[src/rtl/dcache_controller_if.sv]
// rtl/dcache_controller_if.sv - CPU-side and memory-side bus bundle for dcache_controller
//
// Signals:
//   CPU side    : read, write, address[7:0], writedata[7:0] -> cache
//                 readdata[7:0], busywait                   <- cache
//   Memory side : mem_read, mem_write, mem_address[5:0],
//                 mem_writedata[31:0]                       <- cache
//                 mem_readdata[31:0], mem_busywait          -> cache
// Modports:
//   slave  : the cache controller
//   master : the environment (CPU plus data memory)
interface dcache_controller_if;
    logic        read;
    logic        write;
    logic [7:0]  address;
    logic [7:0]  writedata;
    logic [7:0]  readdata;
    logic        busywait;
    logic        mem_read;
    logic        mem_write;
    logic [5:0]  mem_address;
    logic [31:0] mem_writedata;
    logic [31:0] mem_readdata;
    logic        mem_busywait;

    modport slave (
        input  read, write, address, writedata, mem_readdata, mem_busywait,
        output readdata, busywait, mem_read, mem_write, mem_address, mem_writedata
    );

    modport master (
        output read, write, address, writedata, mem_readdata, mem_busywait,
        input  readdata, busywait, mem_read, mem_write, mem_address, mem_writedata
    );
endinterface

[src/rtl/dcache_controller.sv]
// rtl/dcache_controller.sv - direct-mapped write-back write-allocate data cache controller
//
// Geometry: 8 blocks x 4 bytes; tag=address[7:5], index=address[4:2], offset=address[1:0].
// Ports:
//   clock, reset        : single clock, synchronous active-high reset
//   bus (slave modport) : CPU request/response and 32-bit block memory port
//   hit_count[15:0]     : requests that hit on first evaluation   (DCACHE_PERF_EN only)
//   miss_count[15:0]    : requests that missed on first evaluation (DCACHE_PERF_EN only)
// Optional feature macro: DCACHE_PERF_EN (adds the hit/miss counters).
module dcache_controller (
    input  logic                 clock,
    input  logic                 reset,
    dcache_controller_if.slave   bus
`ifdef DCACHE_PERF_EN
    ,
    output logic [15:0]          hit_count,
    output logic [15:0]          miss_count
`endif
);

    typedef enum logic [1:0] {IDLE, WRITEBACK, FETCH, UPDATE} state_t;

    state_t      state_q, state_d;
    logic [31:0] block_q [8];
    logic [2:0]  tag_q   [8];
    logic [7:0]  valid_q;
    logic [7:0]  dirty_q;

    logic [2:0]  tag;
    logic [2:0]  index;
    logic [1:0]  offset;
    logic        req;
    logic        hit;

    assign tag    = bus.address[7:5];
    assign index  = bus.address[4:2];
    assign offset = bus.address[1:0];
    assign req    = bus.read | bus.write;
    assign hit    = valid_q[index] && (tag_q[index] == tag);

    assign bus.readdata = block_q[index][{offset, 3'b000} +: 8];

    always_comb begin
        state_d           = state_q;
        bus.busywait      = 1'b0;
        bus.mem_read      = 1'b0;
        bus.mem_write     = 1'b0;
        bus.mem_address   = 6'h00;
        bus.mem_writedata = 32'h0;
        case (state_q)
            IDLE: begin
                bus.busywait = req && !hit;
                if (req && !hit)
                    state_d = dirty_q[index] ? WRITEBACK : FETCH;
            end
            WRITEBACK: begin
                bus.busywait      = 1'b1;
                bus.mem_write     = 1'b1;
                bus.mem_address   = {tag_q[index], index};
                bus.mem_writedata = block_q[index];
                if (!bus.mem_busywait)
                    state_d = FETCH;
            end
            FETCH: begin
                bus.busywait    = 1'b1;
                bus.mem_read    = 1'b1;
                bus.mem_address = bus.address[7:2];
                if (!bus.mem_busywait)
                    state_d = UPDATE;
            end
            UPDATE: begin
                bus.busywait = 1'b1;
                state_d      = IDLE;
            end
            default: state_d = IDLE;
        endcase
    end

    // Block and tag storage carry no reset: valid_q gates every use of them.
    always_ff @(posedge clock) begin
        if (reset) begin
            state_q <= IDLE;
            valid_q <= 8'h00;
            dirty_q <= 8'h00;
        end else begin
            state_q <= state_d;
            // write has priority when read and write are both asserted
            if (state_q == IDLE && bus.write && hit) begin
                block_q[index][{offset, 3'b000} +: 8] <= bus.writedata;
                dirty_q[index]                        <= 1'b1;
            end
            if (state_q == FETCH && !bus.mem_busywait) begin
                block_q[index] <= bus.mem_readdata;
                tag_q[index]   <= tag;
                valid_q[index] <= 1'b1;
                dirty_q[index] <= 1'b0;
            end
        end
    end

`ifdef DCACHE_PERF_EN
    logic [15:0] hit_count_q;
    logic [15:0] miss_count_q;
    logic        after_update_q;

    // The first IDLE cycle after UPDATE re-evaluates a request that was
    // already counted as a miss, so it is excluded from counting.
    always_ff @(posedge clock) begin
        if (reset) begin
            hit_count_q    <= 16'h0000;
            miss_count_q   <= 16'h0000;
            after_update_q <= 1'b0;
        end else begin
            after_update_q <= (state_q == UPDATE);
            if (state_q == IDLE && req && !after_update_q) begin
                if (hit)
                    hit_count_q  <= hit_count_q + 16'h0001;
                else
                    miss_count_q <= miss_count_q + 16'h0001;
            end
        end
    end

    assign hit_count  = hit_count_q;
    assign miss_count = miss_count_q;
`endif

endmodule

[src/flat_wrapper.sv]
// flat-port wrapper written by rule: the top's interface ports become plain ports
module dcache_controller_flat 
  (clock, reset, bus_read, bus_write, bus_address, bus_writedata, bus_mem_readdata, bus_mem_busywait, bus_readdata, bus_busywait, bus_mem_read, bus_mem_write, bus_mem_address, bus_mem_writedata);
  dcache_controller_if bus_i ();
  input  logic clock;
  input  logic reset;
  input wire logic [$bits(bus_i.read)-1:0] bus_read;
  input wire logic [$bits(bus_i.write)-1:0] bus_write;
  input wire logic [$bits(bus_i.address)-1:0] bus_address;
  input wire logic [$bits(bus_i.writedata)-1:0] bus_writedata;
  input wire logic [$bits(bus_i.mem_readdata)-1:0] bus_mem_readdata;
  input wire logic [$bits(bus_i.mem_busywait)-1:0] bus_mem_busywait;
  output wire logic [$bits(bus_i.readdata)-1:0] bus_readdata;
  output wire logic [$bits(bus_i.busywait)-1:0] bus_busywait;
  output wire logic [$bits(bus_i.mem_read)-1:0] bus_mem_read;
  output wire logic [$bits(bus_i.mem_write)-1:0] bus_mem_write;
  output wire logic [$bits(bus_i.mem_address)-1:0] bus_mem_address;
  output wire logic [$bits(bus_i.mem_writedata)-1:0] bus_mem_writedata;
  assign bus_i.read = bus_read;
  assign bus_i.write = bus_write;
  assign bus_i.address = bus_address;
  assign bus_i.writedata = bus_writedata;
  assign bus_i.mem_readdata = bus_mem_readdata;
  assign bus_i.mem_busywait = bus_mem_busywait;
  assign bus_readdata = bus_i.readdata;
  assign bus_busywait = bus_i.busywait;
  assign bus_mem_read = bus_i.mem_read;
  assign bus_mem_write = bus_i.mem_write;
  assign bus_mem_address = bus_i.mem_address;
  assign bus_mem_writedata = bus_i.mem_writedata;
  dcache_controller u_core (.clock(clock), .reset(reset), .bus(bus_i));
endmodule
[config.mk]
export PLATFORM = ihp-sg13g2
export DESIGN_NAME = dcache_controller_flat
export DESIGN_NICKNAME = d
export VERILOG_FILES = /design/src/rtl/dcache_controller_if.sv /design/src/rtl/dcache_controller.sv /design/src/flat_wrapper.sv
export SDC_FILE = /design/constraint.sdc
export NUM_CORES = 1
export LEC_CHECK = 0
export ABC_CLOCK_PERIOD_IN_PS = 2000
export BUFFER_PORTS_ARGS = -buffer_cell sg13g2_buf_4
export CORE_MARGIN = 35
export CORE_UTILIZATION = 56
export CTS_BUF_LIST = sg13g2_buf_2 sg13g2_buf_4 sg13g2_buf_8
export DETAILED_ROUTE_END_ITERATION = 8
export PLACE_DENSITY = 0.83
export REMOVE_ABC_BUFFERS = 1
export SLEW_MARGIN = 20
export SYNTH_ARGS = -nofsm -noshare
export SYNTH_HDL_FRONTEND = slang
export SYNTH_SLANG_ARGS = --single-unit
[constraint.sdc]
create_clock -name clock -period 2 [get_ports clock]
set_input_delay 0.1 -clock clock [delete_from_list [all_inputs] [get_ports clock]]
set_output_delay 0.1 -clock clock [all_outputs]
set_load 0.02 [all_outputs]
==> metrics.md, run 1 <==
| Metric | Value |
|---|---|
| Cell Area, Synth | 28700 um2 |
| Post-synth top area share | 50.8% |
| Worst setup SP type | input pin |
| Leakage power | 1310 nW |
| Die X | 297 um |
| Commonest non-fill, non-tap cells in the layout | 330 x mux2_1, 298 x dfrbpq_1, 298 x tiehi |
| Total GRT Usage | 9.48% |
| Worst EP arrival | 1.81 ns |
| Area leader, netlist | dfrbpq_1 |
| Synth Warn # | 1 |
| Slew Viols, Final | 0 |
| Pin count of the biggest net entering global routing | 9 |
| N_diodes | 0 |
| Die ar. | 87900 um2 |
| # fillers | 2300 |
| Clock Path Buffers | 3 |
| Most common cell after layout, fill and taps aside | mux2_1 |
| Post-layout instance area | 33100 um2 |
| CTS root buf | buf_8 |
| CP endpoint kind | output port |
| Final TNS setup | 0 ns |
| Clock skew | 0.0137 ns |
| Grt total ovfl | 0 |
| Port Buffer Count | 101 |
| Seq/Total Area, Yosys | 50.8% |
| Post-route Metal2 wirelength | 33.3 mm |
| Switch Pwr | 0.00244 W |
| Crit path max fanout | 7 |
| Final cell count without fillers | 1815 |
| Critical-path cell list | buf_4, buf_2, buf_2, buf_8, nor2b_1, buf_1, a221oi_1, o21ai_1, mux4_1, buf_4 |
| Initial core utilization | 57.0% |
| Io pins | 102 |
| Sequential Power Share | 65.6% |
| Max incr delay on CP | 0.31 ns |
| Worst-margin pin slew | 0.536 ns |
| RSZ-0062 raised after global routing | false |
| Finish-stage setup viols | 0 |
| Top FF cell, synth | dfrbpq_1 |
| Layout Utilization | 65.7% |
| CTS Sinks | 298 |
| Max_cap viols | 0 |
| WP data required | 1.90 ns |
| Number of DRC markers in iteration 0 | 885 |
| Core area | 50400 um2 |
| Clock power frac | 24.4% |
| Number of synthesized register bits | 298 |
| Final nets | 1867 |
| Placed inst area | 31900 um2 |
| Crit share post-route | 95.7% |
| Reg clk slew, reported paths | 0.03 ns |
| Die H | 297 um |
| N_taps | 0 |
| Final Power | 0.0137 W |
| Final ANT Viol Nets | 0 |
| Slowest library cell on the worst path | mux4_1 |
| Post-Synthesis Cells | 1308 |
| # DRC | 0 |
| Via/cell ratio | 6.53 |
| Rows | 59 |
| H-tree Lvls | 3 |
| Hold Path Class | in -> reg |
| Metal3 WL | 29.0 mm |
| Metal4 WL | 3.94 mm |
| Internal | 0.0113 W |
| VDD IR max | 0.00562 V |
| Layout cell share with drive strength beyond 1 | 16.0% |
| CTS tree | built |
| Synth area leaders | dfrbpq_1 51%, mux2_1 21%, buf_8 5.3%, a22oi_1 2.5%, nand2_1 2.1% |
| Placed instance count | 1760 |
| Power per cell area | 414 nW/um2 |
| Slew headroom | 78.6% |
| GP Congestion | 0.520 |
| Multi-input logic area | 11700 um2 |
| HPWL Detailed | 50.5 mm |
| Post-layout min period | 1.91 ns |
| Count of final hold-check violations | 0 |
| Critical path class | in -> out |
| Max Fclk | 522 MHz |
| Status | finished, final reports clean |
| Max-fanout violation count | 0 |
| Antenna violations before repair | 0 |
| Avg Cell Area, Syn | 22.0 um2 |
| Routed WL | 66.2 mm |
| Avg WL per Cell | 36.5 um |
| Synth cell types | 36 |
| First-pass GRT wire length | 95.3 mm |
| Sw Share | 17.8% |
| Vias | 11900 |
| Pre-antenna DRT Iters | 5 |
| Layout area overhead | 15.2% |
| Comb pwr share | 10.0% |
| Skew-Pair Late Insertion Delay | 0.30 ns |
| Vias in the first global route | 11900 |
| Total CTS buffers | 47 |
| Sequential cell area | 14600 um2 |
## power by group through the flow
stage	logic, W	registers [W]	clock network, W
finish	0.00136	0.00900	0.00334
global placement	0.00129	0.00905	0
global route	0.00146	0.00902	0.00352
floorplan	0.000792	0.00900	0
CTS	0.00133	0.00899	0.00332
detailed placement	0.00132	0.00907	0
## path summary, 6_finish.rpt
kind	start	endpoint	slack, ns	cells after the start
max	bus_address[3]	bus_readdata[0]	0.09	10
min	bus_mem_busywait	u_core.state_q[1]	0.07	3
max reg2reg	u_core.state_q[1]	u_core.block_q[2][12]	0.13	10
min reg2reg	u_core.dirty_q[1]	u_core.dirty_q[1]	0.30	2
## cell usage after synthesis (all sizes together) (26+ instances only)
| library cell | n |
|---|---|
| dfrbpq | 298 |
| nor2 | 51 |
| o21ai | 48 |
| and2 | 33 |
| buf | 148 |
| nand2b | 26 |
| a22oi | 67 |
| a21oi | 61 |
| mux2 | 335 |
| nor4 | 34 |
| a221oi | 36 |
| nand2 | 89 |
## registers in the layout, summed over array words and instances (netlist names)
register / cells
u_core.state_q: 2
u_core.valid_q: 8
u_core.dirty_q: 8
u_core.block_q: 256
u_core.tag_q: 24
## timing repair
| item | CTS | global route |
|---|---|---|
| hold buffers | 1 | 1 |
| setup buffers | 0 | 3 |
| setup endpoints to repair | 0 | 29 |
| resized for setup | 0 | 1 |
| hold endpoints to repair | 3 | 3 |
## per-stage QoR
step	hold slack, ns	worst slack (ns)
after floorplan	0.156	-0.974
after global placement	0.273	0.0489
after detailed placement	0.275	0.00885
after CTS	0.00485	0.0493
after global routing	0.0285	0.00627
final	0.0714	0.0852
## cells by family (layout without fill, tap and decap cells)
kind of cell | Yosys count | in the layout | share of synthesized area, %
XOR/XNOR | 3 | 3 | 0.152
multiplexers | 350 | 350 | 23.2
AND/OR/NAND/NOR | 282 | 282 | 8.81
buffers and inverters | 159 | 369 | 8.56
AO/OA/AOI/OAI | 215 | 215 | 8.49
flip-flops | 298 | 298 | 50.8
other | 1 | 298 | 0.0253
## layout make-up
cell class	instances	share of cell area, %
inverter	11	0.203
clock buffer	49	3.49
multi-input combinational	850	35.3
timing repair buffer	308	10.4
tie	298	6.53
clock inverter	1	0.0548
sequential	298	44.1
## routing by layer
metal / track usage, % / part of all wire [%] / up-vias
Metal1: - / - / 5671
Metal2: 23.3 / 50 / 5668
Metal3: 15.0 / 44 / 511
Metal4: 0.424 / 5.9 / 6
Metal5: 0 / 0.051 / -
## worst max-delay path, delay by kind of cell
family                 cells  cell delay (ns)
buffers and inverters      6             0.79
AOI/OAI and AO/OA          2             0.42
muxes                      1             0.31
and+or+nand+nor            1             0.20
No activity file was read; power rests on OpenSTA's default activity.
==> inputs of run 2 (changes only) <==
--- a/config.mk
+++ b/config.mk
@@ -8,10 +8,10 @@
 export ABC_CLOCK_PERIOD_IN_PS = 2000
 export BUFFER_PORTS_ARGS = -buffer_cell sg13g2_buf_4
 export CORE_MARGIN = 35
-export CORE_UTILIZATION = 56
+export CORE_UTILIZATION = 45
 export CTS_BUF_LIST = sg13g2_buf_2 sg13g2_buf_4 sg13g2_buf_8
 export DETAILED_ROUTE_END_ITERATION = 8
-export PLACE_DENSITY = 0.83
+export PLACE_DENSITY = 0.7
 export REMOVE_ABC_BUFFERS = 1
 export SLEW_MARGIN = 20
 export SYNTH_ARGS = -nofsm -noshare
==> run 2 against run 1 <==
Net effect: clock-buffer cell count grew 2; design area shrank 0.58%; wire length grew 4.8%; largest power group unchanged; largest cell class unchanged.
==> metrics.md, run 2 (synthesized netlist as in run 1, its figures left out) <==
| Metric | Value |
|---|---|
| Status | finished, final reports clean |
| Grt total ovfl | 0 |
| Slew Viols, Final | 0 |
| Layout cell share with drive strength beyond 1 | 15.9% |
| Sequential Power Share | 65.3% |
| Post-layout min period | 1.92 ns |
| Placed instance count | 1740 |
| Die ar. | 104000 um2 |
| # DRC | 0 |
| Clock power frac | 24.7% |
| Antenna violations before repair | 1 |
| Leakage power | 2090 nW |
| Worst EP arrival | 1.82 ns |
| Via/cell ratio | 6.31 |
| Rows | 66 |
| Crit path max fanout | 8 |
| Die X | 323 um |
| Number of DRC markers in iteration 0 | 708 |
| Post-route Metal2 wirelength | 34.8 mm |
| Avg WL per Cell | 38.7 um |
| VDD IR max | 0.00456 V |
| Final nets | 1847 |
| Worst-margin pin slew | 0.494 ns |
| Slew headroom | 80.3% |
| Skew-Pair Late Insertion Delay | 0.29 ns |
| Largest Register | u_core.block_q |
| Initial core utilization | 45.6% |
| Placed inst area | 31600 um2 |
| Number of flip-flops under the largest register name | 256 |
| CTS root buf | buf_8 |
| Sw Share | 17.8% |
| Total CTS buffers | 47 |
| Max_cap viols | 0 |
| N_diodes | 0 |
| Die H | 323 um |
| Core area | 63000 um2 |
| Worst setup SP type | input pin |
| Routed WL | 69.4 mm |
| Comb pwr share | 10.0% |
| Layout area overhead | 14.6% |
| N_taps | 0 |
| Internal | 0.0113 W |
| Vias | 11300 |
| Most common cell after layout, fill and taps aside | mux2_1 |
| GP Congestion | 0.539 |
| RSZ-0062 raised after global routing | true |
| CTS Sinks | 298 |
| First-pass GRT wire length | 99.3 mm |
| HPWL Detailed | 53.2 mm |
| Finish-stage setup viols | 0 |
| Max Fclk | 522 MHz |
| Power per cell area | 418 nW/um2 |
| Clock skew | 0.00633 ns |
| CTS tree | built |
| Hold depth | 3 |
| Metal3 WL | 31.8 mm |
| Biggest regs | u_core.block_q: 256 flops, u_core.tag_q: 24 flops |
| Io pins | 102 |
| Clock Path Buffers | 3 |
| Commonest non-fill, non-tap cells in the layout | 330 x mux2_1, 298 x dfrbpq_1, 298 x tiehi |
| Max-fanout violation count | 0 |
| H-tree Lvls | 3 |
| Port Buffer Count | 101 |
| CP endpoint kind | output port |
| Count of final hold-check violations | 0 |
| Post-layout instance area | 32900 um2 |
| Final cell count without fillers | 1796 |
| Pre-antenna DRT Iters | 5 |
| Hold Path Class | in -> reg |
| Crit share post-route | 95.8% |
| Reg clk slew, reported paths | 0.03 ns |
| Final ANT Viol Nets | 0 |
| Metal4 WL | 2.81 mm |
| Total GRT Usage | 8.56% |
| Pin count of the biggest net entering global routing | 9 |
| WP data required | 1.90 ns |
| Switch Pwr | 0.00245 W |
| Vias in the first global route | 11900 |
| Critical path class | in -> out |
| Worst reg2reg path depth | 8 |
## run 2: metal layers
layer | share of wire (%) | global-route usage [%] | vias to the layer above
Metal1 | - | - | 5636
Metal2 | 50 | 20.4 | 5366
Metal3 | 46 | 14.0 | 326
Metal4 | 4.0 | 0.428 | 2
Metal5 | 0.030 | 0 | -
## run 2: final cells by class
type	count	area, um2
clock buffers	51	1200
repair buffers	288	3210
inverters	11	67.1
flip-flops and latches	298	14600
fillers	3365	30100
tie cells	298	2160
multi-input cells	850	11700
## run 2: timing repair
item | in CTS | in global routing
setup buffers | 2 | 2
resized for setup | 0 | 8
pin swaps | 1 | 1
hold buffers | 1 | 0
setup endpoints to repair | 1 | 9
endpoints found under the hold margin | 1 | 0
## run 2: metrics by stage
step / setup TNS (ns) / power, W / utilization (%) / hold slack [ns] / worst slack [ns]
detailed placement: -0.00218 / 0.0104 / 50.2 / 0.288 / -0.00218
global placement: -0.0240 / 0.0104 / 50.2 / 0.285 / -0.0240
global route: -0.00953 / 0.0141 / 52.3 / 0.0391 / -0.00953
floorplan: -249.37 / 0.00979 / - / 0.156 / -0.974
finish: 0 / 0.0138 / 52.3 / 0.0629 / 0.0831
CTS: 0 / 0.0137 / 52.2 / 0.0530 / 0.0118
## run 2: final timing paths
kind | start | to | slack (ns)
max | bus_address[3] | bus_readdata[1] | 0.08
min | bus_mem_busywait | u_core.state_q[1] | 0.06
max reg2reg | u_core.tag_q[6][2] | u_core.block_q[6][8] | 0.17
min reg2reg | u_core.dirty_q[1] | u_core.dirty_q[1] | 0.30
## run 2: worst max-delay path: stages
cell and delay [ns]:
buf_4 0.10, buf_8 0.10, buf_2 0.11, inv_1 0.10
buf_1 0.24, buf_1 0.28, a221oi_1 0.09, o21ai_1 0.29
mux4_1 0.28, buf_4 0.11
## run 2: power by group through the flow
stage / combinational, W / sequential [W] / clock (W)
floorplan: 0.000792 / 0.00900 / 0
CTS: 0.00135 / 0.00899 / 0.00340
detailed placement: 0.00134 / 0.00907 / 0
global route: 0.00149 / 0.00902 / 0.00362
finish: 0.00137 / 0.00899 / 0.00341
global placement: 0.00132 / 0.00905 / 0
==> inputs of run 3 (changes only) <==
--- a/config.mk
+++ b/config.mk
@@ -11,8 +11,8 @@
 export CORE_UTILIZATION = 45
 export CTS_BUF_LIST = sg13g2_buf_2 sg13g2_buf_4 sg13g2_buf_8
 export DETAILED_ROUTE_END_ITERATION = 8
+export MAX_ROUTING_LAYER = Metal4
 export PLACE_DENSITY = 0.7
-export REMOVE_ABC_BUFFERS = 1
 export SLEW_MARGIN = 20
 export SYNTH_ARGS = -nofsm -noshare
 export SYNTH_HDL_FRONTEND = slang
==> run 3 against run 2 <==
Net effect: die area stayed put; global-route usage grew 2.8 points; via count is 0.55% lower; register-to-register slack is essentially flat; largest power group unchanged; highest routed layer is now Metal4.
==> metrics.md, run 3 (synthesized netlist as in run 1, its figures left out) <==
| Metric | Value |
|---|---|
| Final nets | 1848 |
| Post-layout min period | 1.88 ns |
| Final Power | 0.0137 W |
| Skew-Pair Late Insertion Delay | 0.30 ns |
| Vias in the first global route | 12000 |
| Die X | 323 um |
| Commonest non-fill, non-tap cells in the layout | 330 x mux2_1, 298 x dfrbpq_1, 298 x tiehi |
| Avg WL per Cell | 37.1 um |
| CTS root buf | buf_8 |
| Max Fclk | 532 MHz |
| Vias | 11300 |
| N_diodes | 0 |
| Largest Register | u_core.block_q |
| Port Buffer Count | 101 |
| Total CTS buffers | 47 |
| Layout cell share with drive strength beyond 1 | 16.1% |
| Worst-margin pin slew | 0.623 ns |
| Critical path class | in -> out |
| Biggest regs | u_core.block_q: 256 flops, u_core.tag_q: 24 flops |
| Most common cell after layout, fill and taps aside | mux2_1 |
| Placed instance count | 1738 |
| Clock Path Buffers | 3 |
| Post-route Metal2 wirelength | 34.2 mm |
| Internal | 0.0113 W |
| Hold Path Class | in -> reg |
| Worst setup SP type | input pin |
| # DRC | 0 |
| Crit share post-route | 94.0% |
| Die H | 323 um |
| Sequential Power Share | 65.7% |
| Clock power frac | 24.3% |
| Metal3 WL | 29.9 mm |
| First-pass GRT wire length | 96.6 mm |
| CTS Sinks | 298 |
| VDD IR max | 0.00821 V |
| Die ar. | 104000 um2 |
| Final TNS setup | 0 ns |
| Pre-antenna DRT Iters | 4 |
| Leakage power | 2080 nW |
| Number of DRC markers in iteration 0 | 676 |
| Io pins | 102 |
| GP Congestion | 0.622 |
| Final cell count without fillers | 1798 |
| Layout Utilization | 52.3% |
| H-tree Lvls | 3 |
| Clock skew | 0.0146 ns |
| Switch Pwr | 0.00242 W |
| Power per cell area | 415 nW/um2 |
| Pin count of the biggest net entering global routing | 9 |
| Comb pwr share | 10.0% |
| CTS tree | built |
| Dpl ws | -0.0427 ns |
| # fillers | 3366 |
| Final worst slack | 0.119 ns |
| Antenna violations before repair | 0 |
| Multi-input logic area | 11700 um2 |
| HPWL Detailed | 52.4 mm |
| Status | finished, final reports clean |
| Core area | 63000 um2 |
| Sw Share | 17.7% |
| Max_cap viols | 0 |
| Via/cell ratio | 6.27 |
| Metal4 WL | 2.57 mm |
| WP data required | 1.90 ns |
| Routed WL | 66.7 mm |
| RSZ-0062 raised after global routing | false |
| Rows | 66 |
| Final ANT Viol Nets | 0 |
| Worst EP arrival | 1.78 ns |
| Crit path max fanout | 6 |
| Total GRT Usage | 11.4% |
| Grt total ovfl | 0 |
| Layout area overhead | 14.6% |
| Slew Viols, Final | 0 |
| Initial core utilization | 45.6% |
| N_taps | 0 |
| Finish-stage setup viols | 0 |
| Count of final hold-check violations | 0 |
| Slew headroom | 75.2% |
| Sequential cell area | 14600 um2 |
| CP endpoint kind | output port |
| Reg clk slew, reported paths | 0.03 ns |
| Number of flip-flops under the largest register name | 256 |
| Max-fanout violation count | 0 |
run 3: changes by cell type in the layout (fill, tap and decap cells not counted), sizes merged:
| cell | before | now |
|---|---|---|
| buf | 338 | 337 |
| inv | 11 | 14 |
run 3: routing by layer:
layer   global-route usage, %  up-vias  part of all wire, %
Metal5                      -        -                    0
Metal1                      -     5650                    -
Metal2                   19.7     5320                   51
Metal3                   13.6      298                   45
Metal4                  0.416        0                  3.9
run 3: area by class of cell:
cell class	count	share of cell area, %
timing repair buffer	289	9.83
tie	298	6.56
clock buffer	49	3.51
inverter	11	0.204
multi-input combinational	850	35.5
clock inverter	3	0.0661
sequential	298	44.3
run 3: power by group through the flow:
stage | Sequential [W] | Clock [W] | Combinational [W]
2_1_floorplan | 0.00900 | 0 | 0.00100
3_5_place_dp | 0.00907 | 0 | 0.00133
6_report | 0.00899 | 0.00333 | 0.00136
4_1_cts | 0.00899 | 0.00333 | 0.00134
5_1_grt | 0.00902 | 0.00355 | 0.00148
3_3_place_gp | 0.00906 | 0 | 0.00131
run 3: worst paths after layout:
check                     start                    to  slack (ns)  cells past startpoint
max reg2reg  u_core.tag_q[6][2]  u_core.block_q[3][7]        0.17                      8
max              bus_address[2]       bus_readdata[2]        0.12                     12
min reg2reg   u_core.valid_q[1]     u_core.valid_q[1]        0.30                      2
min            bus_mem_busywait     u_core.state_q[1]        0.05                      3
run 3: repair_timing:
action	4_1_cts	5_1_grt
pin swaps	1	1
cloned	0	0
setup endpoints to repair	1	10
setup buffers	1	6
hold endpoints to repair	2	0
gates resized for setup	1	14
hold buffers	1	0
run 3: through the flow:
step / cell area, um2 / hold WS [ns]
2_1_floorplan: 30900 / 0.245
3_3_place_gp: 31600 / 0.266
3_5_place_dp: 31600 / 0.268
4_1_cts: 32900 / 0.0344
5_1_grt: 32900 / 0.0243
6_report: 32900 / 0.0542
run 3: critical path: stages:
cell and delay [ns]:
buf_4 0.10, buf_1 0.20, buf_4 0.20, buf_1 0.16
mux2_1 0.19, a221oi_1 0.13, a21oi_1 0.07, a221oi_1 0.12
buf_2 0.14, mux4_1 0.22, inv_1 0.06, buf_4 0.09
